**src/rtl/sig_dump_reader.sv**
```systemverilog
// Snoops CPU stores for halt/signature MMIO writes and, on halt, streams the
// signature region out of data memory over a valid/ready port.
module sig_dump_reader #(
    parameter int              XLEN           = 32,
    parameter int              AW             = 20,
    parameter logic [XLEN-1:0] ADDR_HALT      = XLEN'(32'h2000_0000),
    parameter logic [XLEN-1:0] ADDR_SIG_BEGIN = ADDR_HALT + XLEN'(XLEN / 8),
    parameter logic [XLEN-1:0] ADDR_SIG_END   = ADDR_HALT + XLEN'(2 * XLEN / 8)
) (
    input  logic            clock,
    input  logic            reset_n,
    input  logic            store,
    input  logic [XLEN-1:0] address,
    input  logic [XLEN-1:0] store_data,
    output logic            mem_rd_en,
    output logic [AW-1:0]   mem_rd_addr,
    input  logic [XLEN-1:0] mem_rd_data,
    output logic            dump_valid,
    input  logic            dump_ready,
    output logic [XLEN-1:0] dump_data,
    output logic            dump_last,
    output logic            busy,
    output logic            halted
);

    localparam int SH = $clog2(XLEN / 8);

    typedef enum logic [2:0] {
        IDLE,
        READ,
        WAIT,
        SEND,
        DONE
    } state_t;

    state_t        state;
    logic [AW-1:0] sig_begin;
    logic [AW-1:0] sig_end;
    logic [AW-1:0] ptr;

    logic [31:0]   store_shifted;
    logic [AW-1:0] store_word;
    logic          hit_begin;
    logic          hit_end;
    logic          hit_halt;
    logic          range_empty;

    // Byte address written by software becomes a memory word address.
    assign store_shifted = store_data[31:0] >> SH;
    assign store_word    = AW'(store_shifted);
    assign hit_begin     = store && (address == ADDR_SIG_BEGIN);
    assign hit_end       = store && (address == ADDR_SIG_END);
    assign hit_halt      = store && (address == ADDR_HALT) && (store_data[31:0] == 32'd1);
    assign range_empty   = (sig_end <= sig_begin);

    always_ff @(posedge clock or negedge reset_n) begin
        if (!reset_n) begin
            state       <= IDLE;
            sig_begin   <= '0;
            sig_end     <= '0;
            ptr         <= '0;
            mem_rd_en   <= 1'b0;
            mem_rd_addr <= '0;
            dump_valid  <= 1'b0;
            dump_data   <= '0;
            dump_last   <= 1'b0;
            busy        <= 1'b0;
            halted      <= 1'b0;
        end else begin
            mem_rd_en <= 1'b0;
            case (state)
                IDLE: begin
                    if (hit_begin) begin
                        sig_begin <= store_word;
                    end
                    if (hit_end) begin
                        sig_end <= store_word;
                    end
                    if (hit_halt) begin
                        if (range_empty) begin
                            halted <= 1'b1;
                            state  <= DONE;
                        end else begin
                            // Read request is issued as the READ state is entered so
                            // mem_rd_en is high for exactly the READ cycle.
                            ptr         <= sig_begin;
                            mem_rd_addr <= sig_begin;
                            mem_rd_en   <= 1'b1;
                            busy        <= 1'b1;
                            state       <= READ;
                        end
                    end
                end
                READ: begin
                    state <= WAIT;
                end
                WAIT: begin
                    dump_data  <= mem_rd_data;
                    dump_last  <= (ptr == sig_end - AW'(1));
                    dump_valid <= 1'b1;
                    state      <= SEND;
                end
                SEND: begin
                    if (dump_ready) begin
                        dump_valid <= 1'b0;
                        if (dump_last) begin
                            busy   <= 1'b0;
                            halted <= 1'b1;
                            state  <= DONE;
                        end else begin
                            ptr         <= ptr + AW'(1);
                            mem_rd_addr <= ptr + AW'(1);
                            mem_rd_en   <= 1'b1;
                            state       <= READ;
                        end
                    end
                end
                DONE: begin
                    state <= DONE;
                end
                default: begin
                    state <= IDLE;
                end
            endcase
        end
    end

endmodule
```
**config.mk**
```make
export PLATFORM = ihp-sg13g2
export DESIGN_NAME = sig_dump_reader
export DESIGN_NICKNAME = d
export VERILOG_FILES = /design/src/rtl/sig_dump_reader.sv
export SDC_FILE = /design/constraint.sdc
export NUM_CORES = 1
export LEC_CHECK = 0
export BUFFER_PORTS_ARGS = -buffer_cell sg13g2_buf_2
export CAP_MARGIN = 20
export CORE_MARGIN = 22
export CORE_UTILIZATION = 45
export CTS_CLUSTER_DIAMETER = 100
export DETAILED_ROUTE_END_ITERATION = 16
export GPL_TIMING_DRIVEN = 1
export PLACE_DENSITY_LB_ADDON = 0.2
export SLEW_MARGIN = 20
export SYNTH_ARGS = -nofsm -noshare
export SYNTH_HDL_FRONTEND = slang
export SYNTH_SLANG_ARGS = --single-unit
```
**constraint.sdc**
```tcl
create_clock -name clock -period 2 [get_ports clock]
set_input_delay 0.2 -clock clock [delete_from_list [all_inputs] [get_ports clock]]
set_output_delay 0.2 -clock clock [all_outputs]
set_load 0.02 [all_outputs]
```
**ihp-sg13g2_excerpts/config.mk**
```make
# Excerpt of ihp-sg13g2/config.mk
# A value set with ?= is a default, which the design's own settings replace.
export DONT_USE_CELLS += \
sg13g2_lgcp_1 \
sg13g2_sighold \
sg13g2_slgcp_1 \
sg13g2_dfrbp_2
export IO_PLACER_V ?= Metal2
export IO_PLACER_H ?= Metal3
export MIN_ROUTING_LAYER    ?= Metal2
export MAX_ROUTING_LAYER    ?= Metal5
```
**ihp-sg13g2_excerpts/tech.lef**
```lef
# Excerpt of ihp-sg13g2/lef/sg13g2_tech.lef
LAYER Metal1
  TYPE ROUTING ;
  DIRECTION HORIZONTAL ;
  PITCH 0.42 ;
  WIDTH 0.16 ;
END Metal1
LAYER Metal2
  TYPE ROUTING ;
  DIRECTION VERTICAL ;
  PITCH 0.48 ;
  WIDTH 0.20 ;
END Metal2
LAYER Metal3
  TYPE ROUTING ;
  DIRECTION HORIZONTAL ;
  PITCH 0.42 ;
  WIDTH 0.20 ;
END Metal3
LAYER Metal4
  TYPE ROUTING ;
  DIRECTION VERTICAL ;
  PITCH 0.48 ;
  WIDTH 0.20 ;
END Metal4
LAYER Metal5
  TYPE ROUTING ;
  DIRECTION HORIZONTAL ;
  PITCH 0.42 ;
  WIDTH 0.20 ;
END Metal5
# Excerpt of ihp-sg13g2/lef/sg13g2_stdcell.lef
SITE CoreSite
  CLASS CORE ;
  SIZE 0.48 BY 3.78 ;
END CoreSite
```
**ihp-sg13g2_excerpts/setRC.tcl**
```tcl
# Excerpt of ihp-sg13g2/setRC.tcl
# kohm/um and pF/um, for estimates until the routed wires are extracted.
set_layer_rc -layer Metal2 -resistance 2.53519E-03 -capacitance 1.69121E-04
set_layer_rc -layer Metal3 -resistance 1.54329E-03 -capacitance 1.82832E-04
set_layer_rc -layer Metal4 -resistance 6.31424E-04 -capacitance 1.66454E-04
set_layer_rc -layer Metal5 -resistance 6.84051E-04 -capacitance 8.57431E-05
set_wire_rc -signal -resistance 2.07259E-03 -capacitance 1.73072E-04
set_wire_rc -clock -resistance 2.48603E-03 -capacitance 1.44812E-04
```
**ihp-sg13g2_excerpts/cells.lib**
```liberty
/* Parts of the Liberty data used for synthesis and timing (excerpt, values as in the source).
   Cells: for some kinds of gate, the type with the most instances after synthesis. It also covers
   part of the worst setup path after synthesis. Some of that path's arcs have their delay table,
   with only the index points near the path's slews and loads. Of an arc's conditions, only those
   that set its delay on the path are kept. The other tables are samples, cut to their first index
   points. Everything else is left out. */
/* ihp-sg13g2/lib/sg13g2_stdcell_typ_1p20V_25C.lib */
library (sg13g2_stdcell_typ_1p20V_25C) {
  delay_model : table_lookup;
  capacitive_load_unit (1,pf);
  leakage_power_unit : "1pW";
  time_unit : "1ns";
  voltage_unit : "1V";
  nom_temperature : 25;
  nom_voltage : 1.2;
  operating_conditions (sg13g2_stdcell_typ_1p20V_25C) {
    process : 1;
    temperature : 25;
    voltage : 1.2;
  }
  lu_table_template (TIMING_DELAY_7x7ds1) {
    variable_1 : input_net_transition;
    variable_2 : total_output_net_capacitance;
  }
  power_lut_template (passive_POWER_7x1ds1) {
    variable_1 : input_transition_time;
  }
  cell (sg13g2_a221oi_1) {
    area : 14.5152;
    pin (Y) {
      direction : "output";
      function : "!((A1*A2)+(B1*B2)+C1)";
      max_capacitance : 0.3;
      timing () {
        related_pin : "B1";
        timing_sense : negative_unate;
        timing_type : combinational;
        when : "(A1 * !A2 * B2 * !C1)";
        cell_fall (TIMING_DELAY_7x7ds1) {
          index_1 ("0.0186, 0.0966");
          index_2 ("0.001, 0.0234, 0.039");
          values ( \
            "0.0456987, 0.140543, 0.204977", \
            "0.0772352, 0.182867, 0.247744" \
          );
        }
      }
    }
    pin (A1) {
      direction : "input";
      capacitance : 0.00296655;
    }
    pin (A2) {
      direction : "input";
      capacitance : 0.00300247;
    }
    pin (B1) {
      direction : "input";
      capacitance : 0.00292453;
    }
    pin (B2) {
      direction : "input";
      capacitance : 0.00302059;
    }
    pin (C1) {
      direction : "input";
      capacitance : 0.0028559;
    }
  }
  cell (sg13g2_buf_16) {
    area : 45.36;
    pin (X) {
      direction : "output";
      function : "A";
      max_capacitance : 4.8;
      timing () {
        related_pin : "A";
        timing_sense : positive_unate;
        timing_type : combinational;
        cell_fall (TIMING_DELAY_7x7ds1) {
          index_1 ("0.0186, 0.0966, 0.174");
          index_2 ("0.001, 0.3744");
          values ( \
            "0.0631229, 0.12956", \
            "0.100157, 0.167888", \
            "0.124746, 0.194519" \
          );
        }
      }
    }
    pin (A) {
      direction : "input";
      capacitance : 0.0170499;
    }
  }
  cell (sg13g2_dfrbpq_1) {
    area : 48.9888;
    cell_leakage_power : 510.516;
    pin (Q) {
      direction : "output";
      function : "IQ";
      max_capacitance : 0.3;
    }
    pin (CLK) {
      direction : "input";
      capacitance : 0.00276968;
      internal_power () {
        rise_power (passive_POWER_7x1ds1) {
          index_1 ("0.0186, 0.0966, 0.174");
          values ( \
            "0.0110468, 0.0106605, 0.0106869" \
          );
        }
      }
    }
    pin (D) {
      direction : "input";
      capacitance : 0.00141962;
    }
    pin (RESET_B) {
      direction : "input";
      capacitance : 0.00508666;
    }
    ff (IQ,IQN) {
      clear : "RESET_B'";
      clocked_on : "CLK";
      next_state : "D";
    }
  }
  cell (sg13g2_mux2_1) {
    area : 18.144;
    cell_leakage_power : 246.339;
    pin (X) {
      direction : "output";
      function : "(!S*A0)+(S*A1)";
      max_capacitance : 0.3;
    }
    pin (A0) {
      direction : "input";
      capacitance : 0.00278055;
    }
    pin (A1) {
      direction : "input";
      capacitance : 0.00288461;
    }
    pin (S) {
      direction : "input";
      capacitance : 0.00505031;
    }
  }
  cell (sg13g2_nand4_1) {
    area : 10.8864;
    pin (Y) {
      direction : "output";
      function : "!(A*B*C*D)";
      max_capacitance : 0.3;
      timing () {
        related_pin : "A";
        timing_sense : negative_unate;
        timing_type : combinational;
        cell_fall (TIMING_DELAY_7x7ds1) {
          index_1 ("0.0186, 0.0966, 0.174, 0.3294");
          index_2 ("0.001, 0.0234");
          values ( \
            "0.0571422, 0.23621", \
            "0.0832838, 0.269501", \
            "0.101703, 0.302745", \
            "0.128065, 0.362824" \
          );
        }
      }
    }
    pin (A) {
      direction : "input";
      capacitance : 0.00287103;
    }
    pin (B) {
      direction : "input";
      capacitance : 0.00301034;
    }
    pin (C) {
      direction : "input";
      capacitance : 0.00302907;
    }
    pin (D) {
      direction : "input";
      capacitance : 0.00299934;
    }
  }
  cell (sg13g2_nor4_2) {
    area : 21.7728;
    pin (Y) {
      direction : "output";
      function : "!(A+B+C+D)";
      max_capacitance : 0.6;
      timing () {
        related_pin : "C";
        timing_sense : negative_unate;
        timing_type : combinational;
        cell_rise (TIMING_DELAY_7x7ds1) {
          index_1 ("0.0186, 0.0966");
          index_2 ("0.001, 0.0468, 0.078");
          values ( \
            "0.0914896, 0.366506, 0.550948", \
            "0.115165, 0.392629, 0.577629" \
          );
        }
      }
    }
    pin (A) {
      direction : "input";
      capacitance : 0.00575888;
    }
    pin (B) {
      direction : "input";
      capacitance : 0.00571716;
    }
    pin (C) {
      direction : "input";
      capacitance : 0.00567206;
    }
    pin (D) {
      direction : "input";
      capacitance : 0.00553397;
    }
  }
  cell (sg13g2_o21ai_1) {
    area : 9.072;
    cell_leakage_power : 126.64;
    pin (Y) {
      direction : "output";
      function : "!((A1+A2)*B1)";
      max_capacitance : 0.3;
    }
    pin (A1) {
      direction : "input";
      capacitance : 0.00337155;
    }
    pin (A2) {
      direction : "input";
      capacitance : 0.0033406;
    }
    pin (B1) {
      direction : "input";
      capacitance : 0.00320963;
    }
  }
}
```
---- Cells and area after synthesis, for the excerpt's cell types ----
instances and area
  cell type         number  area of all instances (um2)
  dfrbpq_1          100     4898.9
  mux2_1            73      1324.5
  o21ai_1           30      272.2
  nand4_1           17      185.1
  a221oi_1          7       101.6
  nor4_2            2       43.5
  buf_16            1       45.4
  other types (26)  349     3470.3
  total             579     10341.5

---- Cell delays on the worst setup path before layout ----
Ideal clock, no wire load.
launch
  kind .................................... register -> register
  launch clock arrival .................... 0.0000 ns
arcs
  cell type  pins      transitions   slew at the input (ns)  load capacitance (pF)  arc delay (ns)  arrival at the output (ns)
  dfrbpq_1   CLK -> Q  rise -> fall  0.0000                  0.0168                 0.1839          0.1839
  buf_16     A -> X    fall -> fall  0.0597                  0.0244                 0.0868          0.2707
  nor4_2     C -> Y    fall -> rise  0.0220                  0.0184                 0.1969          0.4676
  nand4_1    A -> Y    rise -> fall  0.2130                  0.0161                 0.2498          0.7174
  nor3_2     C -> Y    fall -> rise  0.2292                  0.0170                 0.1758          0.8932
  and4_1     D -> X    rise -> rise  0.1669                  0.0029                 0.1935          1.0867
  a221oi_1   B1 -> Y   rise -> fall  0.0397                  0.0032                 0.0636          1.1504
  o21ai_1    A2 -> Y   fall -> rise  0.0720                  0.0029                 0.0924          1.2427
  nand4_1    A -> Y    rise -> fall  0.0731                  0.0032                 0.0931          1.3358
  o21ai_1    A2 -> Y   fall -> rise  0.0808                  0.0014                 0.0849          1.4208
at the end point
  arrival ................................. 1.4208 ns
  required time ........................... 1.8711 ns
  slack ................................... 0.4504 ns

==> flow_metrics.py <==
metrics = {
    "timing": {
        "finalSetupTns_ns": 0,
        "timing.final.crit_period_ns": 1.81,
        "drv_fanout": 1,
        "finalClockSkew_ns": 0.0110,
        "rsz0062_at_grt": "false",
        "hold_viol": 0,
        "finalSetupViolCount": 0,
        "setup_ws_ns": 0.193,
        "drv_slew": 0,
        "worst_slew_pin_slew_ns": 0.372,
        "relSlewSlack_pct": 85.2,
        "fin_crit_sh_pct": 90.3,
        "max_freq_mhz": 553,
    },
    "floorplanning": {
        "coreArea_um2": 22300,
        "initial_utilization_pct": 46.4,
        "io_pins": 157,
        "std_cell_rows": 39,
        "dieArea_um2": 38300,
        "fp.dieW_um": 196,
        "tap_cells": 0,
        "fp.dieH_um": 196,
    },
    "finish": {
        "most-common-layout-cells": "159 x buf_2, 100 x dfrbpq_1, 73 x mux2_1, 57 x buf_1, 37 x inv_1",
        "syn2layout_area_growth_pct": 20.1,
        "nets": 864,
        "instances_no_fill": 774,
        "mostFrequentLayoutCell": "buf_2",
        "drive_gt1_share_pct": 23.3,
        "utilization_pct": 55.7,
        "antenna_cells": 0,
    },
    "synth": {
        "synthCells": 579,
        "yosysWarningCount": 1,
        "ys_ff_latch": 100,
        "synth_nets": 679,
        "synth.top_cell.area_share_pct": 47.4,
        "syn_avg_cell_area_um2": 17.9,
        "syn_area_um2": 10300,
        "yosys.area.top_type": "dfrbpq_1",
        "synth.area.top_cells": "dfrbpq_1 47%, mux2_1 13%, nor4_1 2.7%",
        "ys_seq_area_share_pct": 47.4,
        "synth.distinct_cells": 33,
    },
    "clock_tree": {
        "cts.repair.resized": 0,
        "cts_tree": "done",
        "clk_pin_slew_worst_paths_ns": 0.03,
        "clockBufferDepth": 2,
        "clock_latency_ns": 0.30,
        "h-tree-depth": 4,
        "cts_root_buf": "buf_8",
        "clock-sinks": 100,
        "cts_buffers": 17,
        "cts.hold.buffers_added": 0,
    },
    "grt": {
        "antenna_found_initial": 0,
        "grt_pass1_vias": 5119,
        "grt_max_degree": 17,
        "grt_first_pass_wirelength_um": 37300,
        "grt_use_total_pct": 8.58,
        "gr-total-overflow": 0,
    },
    "placement": {
        "dp_worst_setup_slack_ns": 0.0795,
        "dp.final_hpwl_um": 20300,
        "dpl.cell_count": 744,
        "port_buffers": 156,
        "gp_congestion": 0.624,
    },
    "power_and_ir_drop": {
        "ir_drop_v": 0.0232,
        "swShare_pct": 14.3,
        "p_leak_uw": 0.695,
        "power_uw": 4630,
        "p_int_uw": 3970,
        "power_frac_comb_pct": 2.4,
        "seq_power_share_pct": 58.2,
        "clkPwrFrac_pct": 39.4,
        "switchingPower_uw": 662,
        "powerDensity_nw_per_um2": 373,
    },
    "setup_path": {
        "cp_cell_sequence": "xor2_1 > nor3_1 > a21oi_1 > a221oi_1 > a21oi_1 > a221oi_1 > buf_2 > buf_1 > or2_1 > a22oi_1",
        "cp.required_ns": 2.18,
        "rr_worst_depth": 10,
        "crit-reg2reg-launch": "sig_end[2]",
        "ff2ff_setup_slack_ns": 0.19,
        "worstSetupEndpointType": "flip-flop",
        "cp_num_buf_inv": 2,
        "max_stage_delay_ns": 0.25,
        "cp.arrival_ns": 1.98,
        "r2r_end": "ptr[16]",
        "cp_slowest_cell": "a221oi_1",
        "worstPathMaxFanout": 8,
        "cp-start-kind": "flip-flop",
        "crit_family": "compound AO/OA/AOI/OAI gates",
        "worstSetupPathType": "flip-flop to flip-flop",
    },
    "run_status": {
        "violations": "max-fanout violations",
        "status": "finished, violations left",
    },
    "min_path": {
        "hp-start": "mem_rd_data[8]",
        "hold_end": "dump_data[8]",
        "min_delay_path_depth": 2,
        "hold_path_class": "input port to flip-flop",
    },
    "detailed_routing": {
        "post-route-drc-count": 0,
        "firstDrtPassIters": 4,
        "vias": 5026,
        "via_per_inst": 6.49,
        "wirelength_um": 24600,
        "ant_nets": 0,
        "drt_iter0_drc": 271,
        "wl_per_cell_um": 31.8,
    },
    "run": {
        "cap_violations": 0,
    },
}
## area by class of cell
type	count	area (um2)
clock buffer	17	749
clock inverter	12	65.3
fill	1194	9870
inverter	25	136
multi-input combinational	404	4710
sequential	100	4900
timing repair buffer	216	1860
## stage by stage
| stage | hold WS, ns | instance area, um2 |
|---|---|---|
| 3_5_place_dp | 0.279 | 11600 |
| 6_report | 0.0894 | 12400 |
| 4_1_cts | 0.0706 | 12400 |
| 3_3_place_gp | 0.274 | 11600 |
| 2_1_floorplan | 0.258 | 10300 |
| 5_1_grt | 0.0509 | 12400 |
## cells by family (layout without fill, tap and decap cells)
group,Yosys count,in the layout,share of synthesized area (%)
XOR/XNOR,29,29,4.07
flip-flops,100,100,47.4
AO/OA/AOI/OAI,83,83,8.10
buffers and inverters,75,270,7.07
AND/OR/NAND/NOR,218,218,20.4
multiplexers,74,74,13.0
## flip-flops by register name, summed over array words and instances, names as in the netlist
signal,flops
dump_data,32
sig_begin,20
ptr,20
busy,1
dump_valid,1
mem_rd_en,1
halted,1
state,3
dump_last,1
sig_end,20
## Yosys cell counts
cell / instances
xnor2_1: 17
a221oi_1: 7
and2_1: 8
nor3_2: 1
nor2b_1: 10
nand3_1: 14
xor2_1: 12
and3_1: 4
nand2_1: 25
or2_1: 6
nand3b_1: 18
a21o_1: 5
mux2_2: 1
inv_1: 25
or4_1: 2
nor3_1: 25
nand4_1: 17
buf_2: 6
buf_1: 29
buf_4: 5
dfrbpq_1: 100
a22oi_1: 16
and4_1: 3
mux2_1: 73
nand2b_1: 28
nor4_1: 26
nor4_2: 2
a21oi_1: 25
or3_1: 2
buf_8: 9
buf_16: 1
nor2_1: 27
o21ai_1: 30
## power groups by stage
stage	sequential (uW)	clock, uW	combinational (uW)
after floorplan	2730	0	4.34
after global placement	2720	0	108
after detailed placement	2720	0	112
after CTS	2700	1850	112
after global routing	2700	1930	121
final	2700	1820	111
## worst register-to-register path, delay by kind of cell, from the launching register on
kind / cells / stage delay (ns)
xor gates and xnor gates: 1 / 0.13
buffers and inverters: 2 / 0.29
and+or+nand+nor: 2 / 0.29
DFF: 1 / 0.24
AOI/OAI and AO/OA: 5 / 0.74
## per-layer routing
| layer | share of wire (%) | routed length (um) | GRT usage [%] |
|---|---|---|---|
| Metal2 | 47 | 11500 | 20.0 |
| Metal3 | 50 | 12200 | 14.9 |
| Metal4 | 3.8 | 929 | 0 |
| Metal5 | 0.016 | 4 | 0 |
## worst max path at each step
stage / start / slack [ns] / endpoint / cells past startpoint
final: sig_end[2] / 0.19 / ptr[16] / 10
after detailed placement: store_data[3] / 0.08 / ptr[16] / 9
after floorplan: sig_end[0] / 0.45 / dump_last / 9
after CTS: sig_end[3] / 0.14 / ptr[16] / 9
after global placement: store_data[3] / 0.17 / ptr[6] / 9
after global routing: sig_end[12] / 0.005 / dump_last / 9
## repair_timing
item                                    in CTS  in global routing
endpoints found under the hold margin        0                  0
setup buffers                                0                  1
endpoints found under the setup margin       0                  6
Power figures use the tool's default switching activity.
